[src/rtl/nios_system_cpu_div_cell.sv]
// nios_system_cpu_div_cell: iterative radix-2 restoring divider for the
// Nios II M-stage. It returns quotient and remainder 35 cycles after an
// accepted start, with a one-cycle done pulse.
//
// Optional feature macro: NIOS_SYSTEM_CPU_DIV_SIGNED_EN
//   defined   -> M_div_signed selects two's-complement (truncating) division
//   undefined -> all operations are unsigned; the FIX state only passes results through
//
// Handshake: a start is accepted only in IDLE or DONE, and only when reset is low.
// M_div_busy is high for the 34 cycles PREP..FIX. M_div_done pulses high for the
// one DONE cycle. Quotient and remainder hold their values until a later FIX
// overwrites them. There is no queuing; a start in any other state is dropped.
module nios_system_cpu_div_cell #(
  parameter int DIV_WIDTH = 32
) (
  input  logic                 clk,
  input  logic                 reset,
  input  logic                 M_div_start,
  input  logic [DIV_WIDTH-1:0] M_div_src1,
  input  logic [DIV_WIDTH-1:0] M_div_src2,
  input  logic                 M_div_signed,
  output logic                 M_div_busy,
  output logic                 M_div_done,
  output logic [DIV_WIDTH-1:0] M_div_quotient,
  output logic [DIV_WIDTH-1:0] M_div_remainder,
  output logic [2:0]           dbg_state
);

  localparam int W = DIV_WIDTH;

  typedef enum logic [2:0] {
    IDLE = 3'd0,
    PREP = 3'd1,
    ITER = 3'd2,
    FIX  = 3'd3,
    DONE = 3'd4
  } state_t;

  state_t         state_q, state_d;
  logic [W-1:0]   src1_q, src1_d;     // latched dividend, kept for the divide-by-zero result
  logic [W-1:0]   src2_q, src2_d;     // latched divisor
  logic [W-1:0]   dvd_q, dvd_d;       // dividend magnitude, shifts out MSB first; quotient bits shift in
  logic [W-1:0]   dvs_q, dvs_d;       // divisor magnitude
  logic [W-1:0]   rem_q, rem_d;       // partial remainder (always < divisor, so W bits hold it)
  logic [5:0]     cnt_q, cnt_d;
  logic           dz_q, dz_d;
  logic [W-1:0]   quot_q, quot_d;
  logic [W-1:0]   remo_q, remo_d;

  // The 33-bit working remainder exists only between the shift and the trial subtract
  logic [W:0]     rem_sh;
  logic [W:0]     trial;
  logic [W-1:0]   mag1, mag2;
  logic [W-1:0]   fix_q, fix_r;

`ifdef NIOS_SYSTEM_CPU_DIV_SIGNED_EN
  logic           signed_q, signed_d;
  logic           q_neg_q, q_neg_d;
  logic           r_neg_q, r_neg_d;
`else
  logic           unused_signed;
  assign unused_signed = M_div_signed;
`endif

  // State and datapath registers, with synchronous reset that takes priority over start
  always_ff @(posedge clk) begin
    if (reset) begin
      state_q <= IDLE;
      src1_q  <= '0;
      src2_q  <= '0;
      dvd_q   <= '0;
      dvs_q   <= '0;
      rem_q   <= '0;
      cnt_q   <= '0;
      dz_q    <= 1'b0;
      quot_q  <= '0;
      remo_q  <= '0;
`ifdef NIOS_SYSTEM_CPU_DIV_SIGNED_EN
      signed_q <= 1'b0;
      q_neg_q  <= 1'b0;
      r_neg_q  <= 1'b0;
`endif
    end else begin
      state_q <= state_d;
      src1_q  <= src1_d;
      src2_q  <= src2_d;
      dvd_q   <= dvd_d;
      dvs_q   <= dvs_d;
      rem_q   <= rem_d;
      cnt_q   <= cnt_d;
      dz_q    <= dz_d;
      quot_q  <= quot_d;
      remo_q  <= remo_d;
`ifdef NIOS_SYSTEM_CPU_DIV_SIGNED_EN
      signed_q <= signed_d;
      q_neg_q  <= q_neg_d;
      r_neg_q  <= r_neg_d;
`endif
    end
  end

  // Operand magnitudes and sign correction; plain pass-through when signed support is not built
  always_comb begin
`ifdef NIOS_SYSTEM_CPU_DIV_SIGNED_EN
    mag1  = (signed_q && src1_q[W-1]) ? (~src1_q + 1'b1) : src1_q;
    mag2  = (signed_q && src2_q[W-1]) ? (~src2_q + 1'b1) : src2_q;
    fix_q = q_neg_q ? (~dvd_q + 1'b1) : dvd_q;
    fix_r = r_neg_q ? (~rem_q + 1'b1) : rem_q;
`else
    mag1  = src1_q;
    mag2  = src2_q;
    fix_q = dvd_q;
    fix_r = rem_q;
`endif
  end

  // Next-state and datapath update for IDLE/PREP/ITER/FIX/DONE
  always_comb begin
    state_d = state_q;
    src1_d  = src1_q;
    src2_d  = src2_q;
    dvd_d   = dvd_q;
    dvs_d   = dvs_q;
    rem_d   = rem_q;
    cnt_d   = cnt_q;
    dz_d    = dz_q;
    quot_d  = quot_q;
    remo_d  = remo_q;
    rem_sh  = {rem_q, dvd_q[W-1]};
    trial   = rem_sh - {1'b0, dvs_q};
`ifdef NIOS_SYSTEM_CPU_DIV_SIGNED_EN
    signed_d = signed_q;
    q_neg_d  = q_neg_q;
    r_neg_d  = r_neg_q;
`endif

    case (state_q)
      IDLE, DONE: begin
        state_d = IDLE;
        if (M_div_start) begin
          src1_d  = M_div_src1;
          src2_d  = M_div_src2;
`ifdef NIOS_SYSTEM_CPU_DIV_SIGNED_EN
          signed_d = M_div_signed;
`endif
          state_d = PREP;
        end
      end
      PREP: begin
        dvd_d = mag1;
        dvs_d = mag2;
        rem_d = '0;
        cnt_d = '0;
        dz_d  = (src2_q == '0);
`ifdef NIOS_SYSTEM_CPU_DIV_SIGNED_EN
        q_neg_d = signed_q & (src1_q[W-1] ^ src2_q[W-1]);
        r_neg_d = signed_q & src1_q[W-1];
`endif
        state_d = ITER;
      end
      ITER: begin
        // A non-negative trial means the divisor fits: keep the difference and shift in a 1
        if (!trial[W]) begin
          rem_d = trial[W-1:0];
          dvd_d = {dvd_q[W-2:0], 1'b1};
        end else begin
          rem_d = rem_sh[W-1:0];
          dvd_d = {dvd_q[W-2:0], 1'b0};
        end
        cnt_d = cnt_q + 6'd1;
        if (cnt_q == 6'd31) state_d = FIX;
      end
      FIX: begin
        if (dz_q) begin
          quot_d = '1;
          remo_d = src1_q;
        end else begin
          quot_d = fix_q;
          remo_d = fix_r;
        end
        state_d = DONE;
      end
      default: state_d = IDLE;
    endcase
  end

  // Outputs decoded from state; results come straight from their registers
  always_comb begin
    M_div_busy      = (state_q == PREP) || (state_q == ITER) || (state_q == FIX);
    M_div_done      = (state_q == DONE);
    M_div_quotient  = quot_q;
    M_div_remainder = remo_q;
    dbg_state       = state_q;
  end

endmodule

[config.mk]
export PLATFORM = asap7
export DESIGN_NAME = nios_system_cpu_div_cell
export DESIGN_NICKNAME = d
export VERILOG_FILES = /design/src/rtl/nios_system_cpu_div_cell.sv
export SDC_FILE = /design/constraint.sdc
export NUM_CORES = 1
export LEC_CHECK = 0
export BUFFER_PORTS_ARGS = -buffer_cell BUFx2_ASAP7_75t_R
export CORE_AREA = 1 1 14.9 25.5
export CORNER = WC
export DETAILED_ROUTE_END_ITERATION = 12
export DIE_AREA = 0 0 15.9 26.5
export GPL_TIMING_DRIVEN = 0
export PLACE_DENSITY = 0.81
export SLEW_MARGIN = 20
export SYNTH_ARGS = -nofsm -noshare
export SYNTH_HDL_FRONTEND = slang
export SYNTH_SLANG_ARGS = --single-unit
[constraint.sdc]
# times in ps, capacitances in fF
create_clock -name clk -period 840 [get_ports clk]
set_input_delay 84 -clock clk [delete_from_list [all_inputs] [get_ports clk]]
set_output_delay 84 -clock clk [all_outputs]
set_load 0.5 [all_outputs]
==> run metrics, run 1 <==
CTS tree=done; Max VDD drop=1790 uV; IO buf count=135; pin count of the biggest net entering global routing=28; DR iter-0 viols=300; cts bufs inserted=13; Cells after Synth=1589; Mean Syn Cell Area=0.126 um2; Ports=137; maxcap violations=0; post-synthesis sequential area ratio=34.2%; GRT overflow=0; worst-margin pin slew=126 ps; antenna cells=0; PD cells=3170 mW/mm2; worst skew pair latency=116 ps; top cells by count, synth=234 x DFFHQNx1, 197 x BUFx2, 177 x OA211x2; R2R cell count=14; most frequent cell after synthesis=DFFHQNx1; routed vias/inst=7.44; CP Class=register to register; DP HPWL=3.74 mm; Die Y=26.5 um; synthesis-stage register bit count=234; crit path launch type=register; Yosys Warn Count=1; post-DR wirelength/cell=2.36 um; Critical Path Fanout Max=10; asr flop ratio synth=0%; vias in the first global route=13400; Post-Layout Inst Area=220 um2; Slowest-stage cell, CP=DFFHQNx1; worst relative slew slack=60.6%; Die W=15.9 um; worst hold stages=3; r2r setup slk=53 ps; Cell variety after synth=43; top sig layer=M6; Hold WC Path Type=primary input to register; M3 WL=2.57 mm; Final Power=0.697 mW; period utilisation layout=93.7%; share of layout cells above drive strength 1=45.7%; worst path arrival time=892 ps; Residual DRC=0; CORE AREA=336 um2; placed cell area=215 um2; clk buf depth=3; Pleak=2980 nW; Layout fillers=1812; first-pass GRT wire length=6.90 mm; CP Capture Type=register; reg2reg end=fix_r[25]; Row Count=90; clock skew=10.3 ps; status=completed; Post-Route WL=4.56 mm; fmax=1270 MHz; worst reg2reg startpoint=fix_r[0]; # setup viols final=0; Tot GR Track Use=13.0%; Req. time, crit path=945 ps; number of gates resized after cts=0; final hold violations=0; Mapped Area=199 um2; Final TNS setup=0 ps; Synth area leaders=DFFHQNx1 34%, OA211x2 10%, BUFx2 7.2%, NAND2x1 6.9%, AOI211x1 6.1%; M2 wire length=1.40 mm; cell breakdown of the critical path=INVx1 > FAx1 > INVx1 > MAJx2 > MAJx2 > AO21x1 > AO221x1 > BUFx6f > AOI211x1 > XNOR2x2 > BUFx12f > OR3x1 > AO32x1 > BUFx3; RSZ-0062 raised after global routing=no; Pre-Repair DR Iteration Count=4; fin nets=1810; post-route ant nets=0; Total Die Area=421 um2; clock sinks=234; H-tree levels=1; Worst Hold Path EP=fix_r[30]; CTS Root Cell=BUFx8; Layout area overhead=10.3%; Largest stage delay, worst path=101 ps; Hold Startpoint=reset; GP Congestion=0.678; Synth Net Count=1658; Final Critical Period=787 ps; top_reg_cell synth=DFFHQNx1; WL M4=389 um; fin. max-slew vios=0; largest area contributor in the netlist=DFFHQNx1; Initial Util=59.4%; top cell type's share of synthesized area=34.2%; via count=14300; Worst-path clk slew=27 ps
-- layout by cell type (no fill, tap or decap), drive strengths merged, types with 2 or more instances in the layout --
master and instances:
DFFHQN 234, MAJ 9, AO221 16, AO31 2, AOI211 70, OA21 19
OAI21 23, NAND3 7, AND3 74, AO32 22, AND2 98, AND5 8
XOR2 9, OAI22 2, AOI22 2, NOR2 11, OA31 4, OA211 177
AO211 4, OR3 45, AND4 10, OA22 2, INV 175, AOI21 8
OR2 44, AO21 70, XNOR2 48, AO22 10, BUF 375, NAND2 158
OR4 7
-- report_power, final --
group	leakage, nW	switching (mW)	internal (mW)
clock	107	0.0883	0.0946
sequential	619	0.0160	0.283
combinational	2250	0.0997	0.112
total	2980	0.204	0.490
-- worst max path at each step --
stage	to	depth (start not counted)	slack (ps)	from
after CTS	fix_r[21]	14	7	fix_r[0]
after global placement	fix_r[26]	14	20	fix_r[0]
after global routing	fix_r[25]	14	27	fix_r[0]
after detailed placement	fix_r[7]	14	16	fix_r[0]
after floorplan	fix_r[3]	14	109	fix_r[0]
final	fix_r[25]	14	53	fix_r[0]
-- what timing repair did --
item / in CTS / in global routing
hold buffers: 0 / 0
endpoints found under the hold margin: 0 / 0
endpoints found under the setup margin: 0 / 18
setup buffers: 0 / 2
-- worst max-delay path: cells and delay by family (launching register included) --
family / cells / cell delay (ps)
AOI/OAI and AO/OA: 4 / 204
xor gates and xnor gates: 1 / 94
adders and majority gates: 3 / 150
buffers and inverters: 5 / 171
DFF: 1 / 101
and+or+nand+nor: 1 / 45
-- per-layer routing --
| metal | up-vias | global-route usage (%) |
|---|---|---|
| M1 | 5657 | - |
| M2 | 7777 | 24.4 |
| M3 | 780 | 31.6 |
| M4 | 125 | 2.26 |
| M5 | 4 | 3.75 |
| M6 | 0 | 0 |
| M7 | - | 0 |
-- metrics by stage --
stage | util, % | instances | worst slack (ps) | hold WS [ps]
3_5_place_dp | 63.9 | 1904 | 15.6 | 84.6
5_1_grt | 65.5 | 1927 | 27.0 | 27.2
4_1_cts | 65.4 | 1925 | 7.41 | 26.3
2_1_floorplan | - | 1589 | 109 | 82.5
6_report | 65.5 | 1927 | 52.6 | 29.3
3_3_place_gp | 63.9 | 1904 | 20.3 | 85.2
-- sequential cells by signal (all words and copies together) (netlist names) --
register / flops
M_div_quotient: 32
cnt_q: 6
dz_q: 1
M_div_remainder: 32
mag1: 32
mag2: 32
dvd_q: 32
dbg_state: 3
dvs_q: 32
fix_r: 32
-- layout make-up --
cell class                      count  area [um2]  area share (%)
Clock inverter                      4       0.583           0.265
Buffer                            221        17.1            7.77
Timing Repair Buffer              137        9.99            4.54
Inverter                          172        7.55            3.43
Tap cell                          180        5.25            2.39
Clock buffer                       17        4.69            2.13
Multi-Input combinational cell    962         107            48.5
Sequential cell                   234        68.2            31.0
-- cells by family (layout without fill, tap and decap cells) --
logic type | count (synthesis) | count (layout) | synth area share (%)
AOI/OAI and AO/OA | 433 | 433 | 27.2
xor gates and xnor gates | 57 | 57 | 4.60
adders and majority gates | 10 | 10 | 0.694
buffers and inverters | 393 | 551 | 12.4
DFF | 234 | 234 | 34.2
and+or+nand+nor | 462 | 462 | 20.9
Power figures use the tool's default switching activity.
==> run 2, diff against run 1 <==
Settings changed: CORE_AREA 1 1 14.9 25.5 to 0.8 0.8 14.7 25.3, DIE_AREA 0 0 15.9 26.5 to 0 0 15.5 26.1.
==> run 2 against run 1 <==
  * Combinational power about the same
  * Design area decreased by 0.23%
  * Critical path depth unchanged
  * Utilization decreased by 0.41 points
  * Highest routed layer is now M7
==> run metrics, run 2 (synthesized netlist as in run 1, its figures left out) <==
reg2reg end=fix_r[21]; Max VDD drop=1460 uV (-19%); Pre-Repair DR Iteration Count=6 (+2); Slowest-stage cell, CP=DFFHQNx1; clock skew=11.3 ps (+1.00 ps); fmax=1260 MHz (-0.76%); status=completed; clock sinks=234 (unchanged); H-tree levels=1 (unchanged); routed vias/inst=7.51 (+0.87%); Pleak=2970 nW (-0.29%); power share of the combinational group=31.1% (+0.4 points); Die W=15.5 um (-2.5%); sw frac=29.6% (+0.36 points); number of gates resized after cts=0 (unchanged); CORE AREA=337 um2 (+0.39%); post-DR wirelength/cell=2.36 um (-0.14%); clock power share=25.4% (-0.9 points); clk buf depth=3 (unchanged); crit path launch type=register; worst hold stages=3 (unchanged); fin nets=1810 (unchanged); Total Die Area=405 um2 (-4.0%); Internal Power=0.482 mW (-1.6%); vias in the first global route=13500 (+0.90%); Tot GR Track Use=13.3% (+0.29 points); post-route ant nets=0 (unchanged); DR iter-0 viols=342 (+14%); cell breakdown of the critical path=INVx1 > FAx1 > INVx1 > MAJx2 > MAJx2 > AO21x1 > AO221x1 > BUFx6f > AOI211x1 > XNOR2x2 > BUFx6f > OR3x1 > AO32x1 > BUFx3; Final Critical Period=793 ps (+6.01 ps); r2r setup slk=47 ps (-6 ps); GRT overflow=0 (unchanged); worst skew pair latency=118 ps (+3 ps); GP Congestion=0.700 (+3.2%); worst-margin pin slew=129 ps (+3.13 ps); cts bufs inserted=13 (unchanged); Worst path depth=14 (unchanged); Largest stage delay, worst path=101 ps (about the same); worst relative slew slack=59.6% (-0.98 points); Die Y=26.1 um (-1.5%); first-pass GRT wire length=6.86 mm (-0.64%); antenna cells=0 (unchanged); Reg power frac=43.5% (+0.5 points); Critical Path Fanout Max=10 (unchanged); PD cells=3140 mW/mm2 (-0.88%); Hold WC Path Type=primary input to register; Final TNS setup=0 ps (unchanged); CP Capture Type=register; CP Class=register to register; Row Count=90 (unchanged); RSZ-0062 raised after global routing=no; share of layout cells above drive strength 1=45.7% (about the same); family with the most delay on the worst path=compound AO/OA/AOI/OAI gates; maxcap violations=0 (unchanged); most common cell after layout, fill and taps aside=BUFx2; Final Power=0.689 mW (-1.1%); Buf/Inv on CP=5 (unchanged); worst reg2reg startpoint=fix_r[0]; Post-Route WL=4.55 mm (about the same); crit path from=fix_r[0]; Residual DRC=0 (unchanged); Placed Cells=1904 (unchanged); R2R cell count=14 (unchanged); Layout fillers=1839 (+1.5%); fin. max-slew vios=0 (unchanged); # setup viols final=0 (unchanged); most frequent cells in the layout=335 x BUFx2, 234 x DFFHQNx1, 177 x OA211x2; pin count of the biggest net entering global routing=27 (-3.6%); IO buf count=135 (unchanged); period utilisation layout=94.5% (+0.72 points); Ports=137 (unchanged); Req. time, crit path=950 ps (+5 ps); Post-Layout Cell Count=1928 (+0.052%); end of the critical path=fix_r[21]; net switching power=0.204 mW (about the same); Initial Util=59.2% (-0.23 points); worst path arrival time=903 ps (+11 ps); Worst-path clk slew=26 ps (about the same); final hold violations=0 (unchanged); DP HPWL=3.71 mm (-0.71%); CTS tree=done; CTS Root Cell=BUFx8; via count=14500 (+0.92%); Layout area overhead=10.0%
## run 2: cell count changes in the layout (fill, tap and decap cells not counted)
| cell | change |
|---|---|
| BUFx10 | -1 |
| BUFx2 | +1 |
| BUFx24 | -1 |
| INVx6 | -1 |
| BUFx4f | +3 |
| INVx8 | +1 |
| CKINVDCx5p33 | -1 |
## run 2: final cells by class
type                    count  area [um2]  share of cell area, %
plain buffers             221        17.1                   7.79
clock buffers              19        4.48                   2.04
clock inverters             3       0.292                  0.133
inverters                 172        7.55                   3.44
multi-input cells         962         107                   48.6
flip-flops and latches    234        68.2                   31.1
well taps                 180        5.25                   2.39
repair buffers            137        9.99                   4.55
## run 2: layer usage
metal  wire length (um)  global-route usage (%)
M5                  196                    3.99
M7                    9                   0.237
M4                  354                    1.65
M3                 2560                    32.8
M2                 1420                    24.8
M6                    8                       0
## run 2: worst reg2reg max path, delay by kind of cell, from the launching register on
kind | cells | stage delay [ps]
AO/OA/AOI/OAI | 4 | 206
buffers and inverters | 5 | 176
adder cells (fa/ha/maj) | 3 | 157
flip-flops | 1 | 101
XOR/XNOR | 1 | 95
AND/OR/NAND/NOR | 1 | 50
## run 2: worst min-delay path by stage
stage	slack, ps	to	from
after floorplan	82	M_div_remainder[0]	M_div_remainder[0]
after global placement	85	M_div_quotient[18]	M_div_quotient[18]
after detailed placement	85	M_div_quotient[22]	M_div_quotient[22]
after CTS	23	fix_r[30]	reset
after global routing	25	fix_r[31]	reset
final	22	fix_r[30]	reset
## run 2: repair_timing
item / CTS / global route
setup endpoints to repair: 1 / 0
hold buffers: 0 / 0
setup buffers: 2 / 0
## run 2: power groups by stage
stage	Clock, mW	Combinational [mW]	Sequential, mW
floorplan	0	0.180	0.306
global placement	0	0.209	0.308
detailed placement	0	0.211	0.308
CTS	0.174	0.212	0.300
global route	0.182	0.222	0.301
finish	0.175	0.214	0.300
## run 2: stage by stage
step	hold WS [ps]	area [um2]	utilization (%)	setup slack [ps]
finish	22.5	219	65.1	46.6
global route	25.4	219	65.1	19.5
CTS	23.0	219	65.1	47.2
detailed placement	84.9	215	63.6	15.6
global placement	85.4	215	63.6	21.5
floorplan	82.5	199	-	109
==> run 3, diff against run 2 <==
Settings changed: CELL_PAD_IN_SITES_DETAIL_PLACEMENT set to 1, CELL_PAD_IN_SITES_GLOBAL_PLACEMENT set to 1, CORE_AREA 0.8 0.8 14.7 25.3 to 0.8 0.8 15.8 27.1, DIE_AREA 0 0 15.5 26.1 to 0 0 16.6 27.9, PLACE_DENSITY 0.81 to unset, PLACE_DENSITY_LB_ADDON set to 0.1.
Clock period 840 ps to 1030 ps, I/O delays scaled along.
==> run 3 against run 2 <==
  * Wire length rose by 9.5%
  * Cell count rose by 0.62%
  * Power fell by 15%
  * Critical path type unchanged
  * Critical endpoint unchanged
==> run metrics, run 3 (synthesized netlist as in run 1, its figures left out) <==
CORE AREA=392 um2 (+16%); Placed Cells=1918 (+0.74%); period utilisation layout=82.8% (-12 points); Hold WC Path Type=primary input to register; Hold Buf Count CTS=0 (unchanged); worst slack, placed=190 ps (+175 ps); Final Power=0.583 mW (-15%); worst reg2reg startpoint=dvs_q[0]; status=completed; CP Class=register to register; fin nets=1809 (-0.055%); Post-Route WL=4.99 mm (+9.5%); Slowest-stage cell, CP=XNOR2x2; placed cell area=215 um2 (+0.19%); Initial Util=50.9% (-8.2 points); most common cell after layout, fill and taps aside=BUFx2; worst relative slew slack=35.4% (-24 points); clock skew=12.1 ps (+0.771 ps); Die Y=27.9 um (+6.9%); CTS Root Cell=BUFx8; cts bufs inserted=14 (+1); Final Critical Period=852 ps (+59.1 ps); Pre-Repair DR Iteration Count=4 (-2); Final TNS setup=0 ps (unchanged); crit path launch type=register; vias in the first global route=13700 (+1.3%); Post-Layout Inst Area=221 um2 (+0.60%); number of gates resized after cts=0 (unchanged); Largest stage delay, worst path=107 ps (+6 ps); DR iter-0 viols=239 (-30%); family with the most delay on the worst path=compound AO/OA/AOI/OAI gates; fin. max-slew vios=0 (unchanged); Layout area overhead=10.7%; Post-Layout Cell Count=1940 (+0.62%); post-route ant nets=0 (unchanged); Layout fillers=2888 (+57%); Req. time, crit path=1139 ps (+190 ps); clock sinks=234 (unchanged); Residual DRC=0 (unchanged); CTS tree=done; Die W=16.6 um (+7.1%); Tot GR Track Use=12.8% (-0.47 points); pin count of the biggest net entering global routing=26 (-3.7%); GP Congestion=0.654 (-6.6%); # setup viols final=0 (unchanged); worst-margin pin slew=207 ps (+77.4 ps); antenna cells=0 (unchanged); maxcap violations=0 (unchanged); RSZ-0062 raised after global routing=no; H-tree levels=1 (unchanged); CP Capture Type=register; DP HPWL=4.13 mm (+11%); Critical Path Fanout Max=10 (unchanged); worst skew pair latency=120 ps (about the same); IO buf count=135 (unchanged); crit path from=dvs_q[0]; routed vias/inst=7.33 (-2.4%); Pleak=2990 nW (+0.62%); worst path arrival time=962 ps (+59 ps); PD cells=2640 mW/mm2 (-16%); final hold violations=0 (unchanged); Hold Startpoint=reset; clk buf depth=3 (unchanged); Ports=137 (unchanged); share of layout cells above drive strength 1=45.6% (-0.062 points); Buf/Inv on CP=5 (unchanged); Row Count=97 (+7.8%); final worst slack=178 ps (+131 ps); Total Die Area=463 um2 (+14%); via count=14200 (-1.8%); first-pass GRT wire length=7.43 mm (+8.4%); cell breakdown of the critical path=INVx1 > NAND2x1 > FAx1 > INVx1 > MAJx2 > MAJx2 > AO21x1 > AO221x1 > BUFx6f > AOI211x1 > XNOR2x2 > BUFx6f > OR3x1 > AO32x1 > BUFx3; GRT overflow=0 (unchanged); fmax=1170 MHz (-6.9%); Max VDD drop=1590 uV (+8.7%); most frequent cells in the layout=334 x BUFx2, 234 x DFFHQNx1, 177 x OA211x2; Worst-path clk slew=26 ps (about the same); Post-CTS Setup Inserts=0 (-2); post-DR wirelength/cell=2.57 um (+8.8%)
-- run 3: report_power, final --
group	internal (mW)	total [mW]	switching, mW	leakage (nW)
combinational	0.0911	0.176	0.0824	2250
clock	0.0869	0.162	0.0750	120
sequential	0.231	0.245	0.0131	619
-- run 3: layout make-up --
| type | instances | area (um2) | share of cell area (%) |
|---|---|---|---|
| Sequential cell | 234 | 68.2 | 30.9 |
| Tap cell | 194 | 5.66 | 2.56 |
| Clock buffer | 20 | 5.37 | 2.43 |
| Timing Repair Buffer | 135 | 9.84 | 4.46 |
| Clock inverter | 2 | 0.467 | 0.211 |
| Inverter | 172 | 7.55 | 3.42 |
| Buffer | 221 | 17.1 | 7.75 |
| Multi-Input combinational cell | 962 | 107 | 48.3 |
-- run 3: worst reg2reg max path: cells and delay by family, from the launching register on --
family | cells | stage delay [ps]
DFF | 1 | 86
adders and majority gates | 3 | 148
xor gates and xnor gates | 1 | 110
buffers and inverters | 5 | 176
and+or+nand+nor | 2 | 73
AOI/OAI and AO/OA | 4 | 250
-- run 3: final timing paths --
| path | to | slack (ps) | cells after the start |
|---|---|---|---|
| min reg2reg | M_div_quotient[6] | 85 | 1 |
| max reg2reg | fix_r[21] | 178 | 15 |
| max | fix_r[21] | 178 | 15 |
| min | fix_r[30] | 45 | 3 |
-- run 3: layer usage --
metal	routed length [um]	GRT usage, %	part of all wire, %
M5	90	2.04	1.8
M6	0	0	0
M2	1660	23.7	33
M3	2960	33.5	59
M4	271	1.50	5.4
M7	0	0	0
-- run 3: metrics by stage --
step	utilization [%]	hold WS, ps
final	56.4	44.6
after global routing	56.4	42.9
after CTS	56.4	43.1
after detailed placement	54.9	84.9
after global placement	54.9	85.3
after floorplan	-	82.5
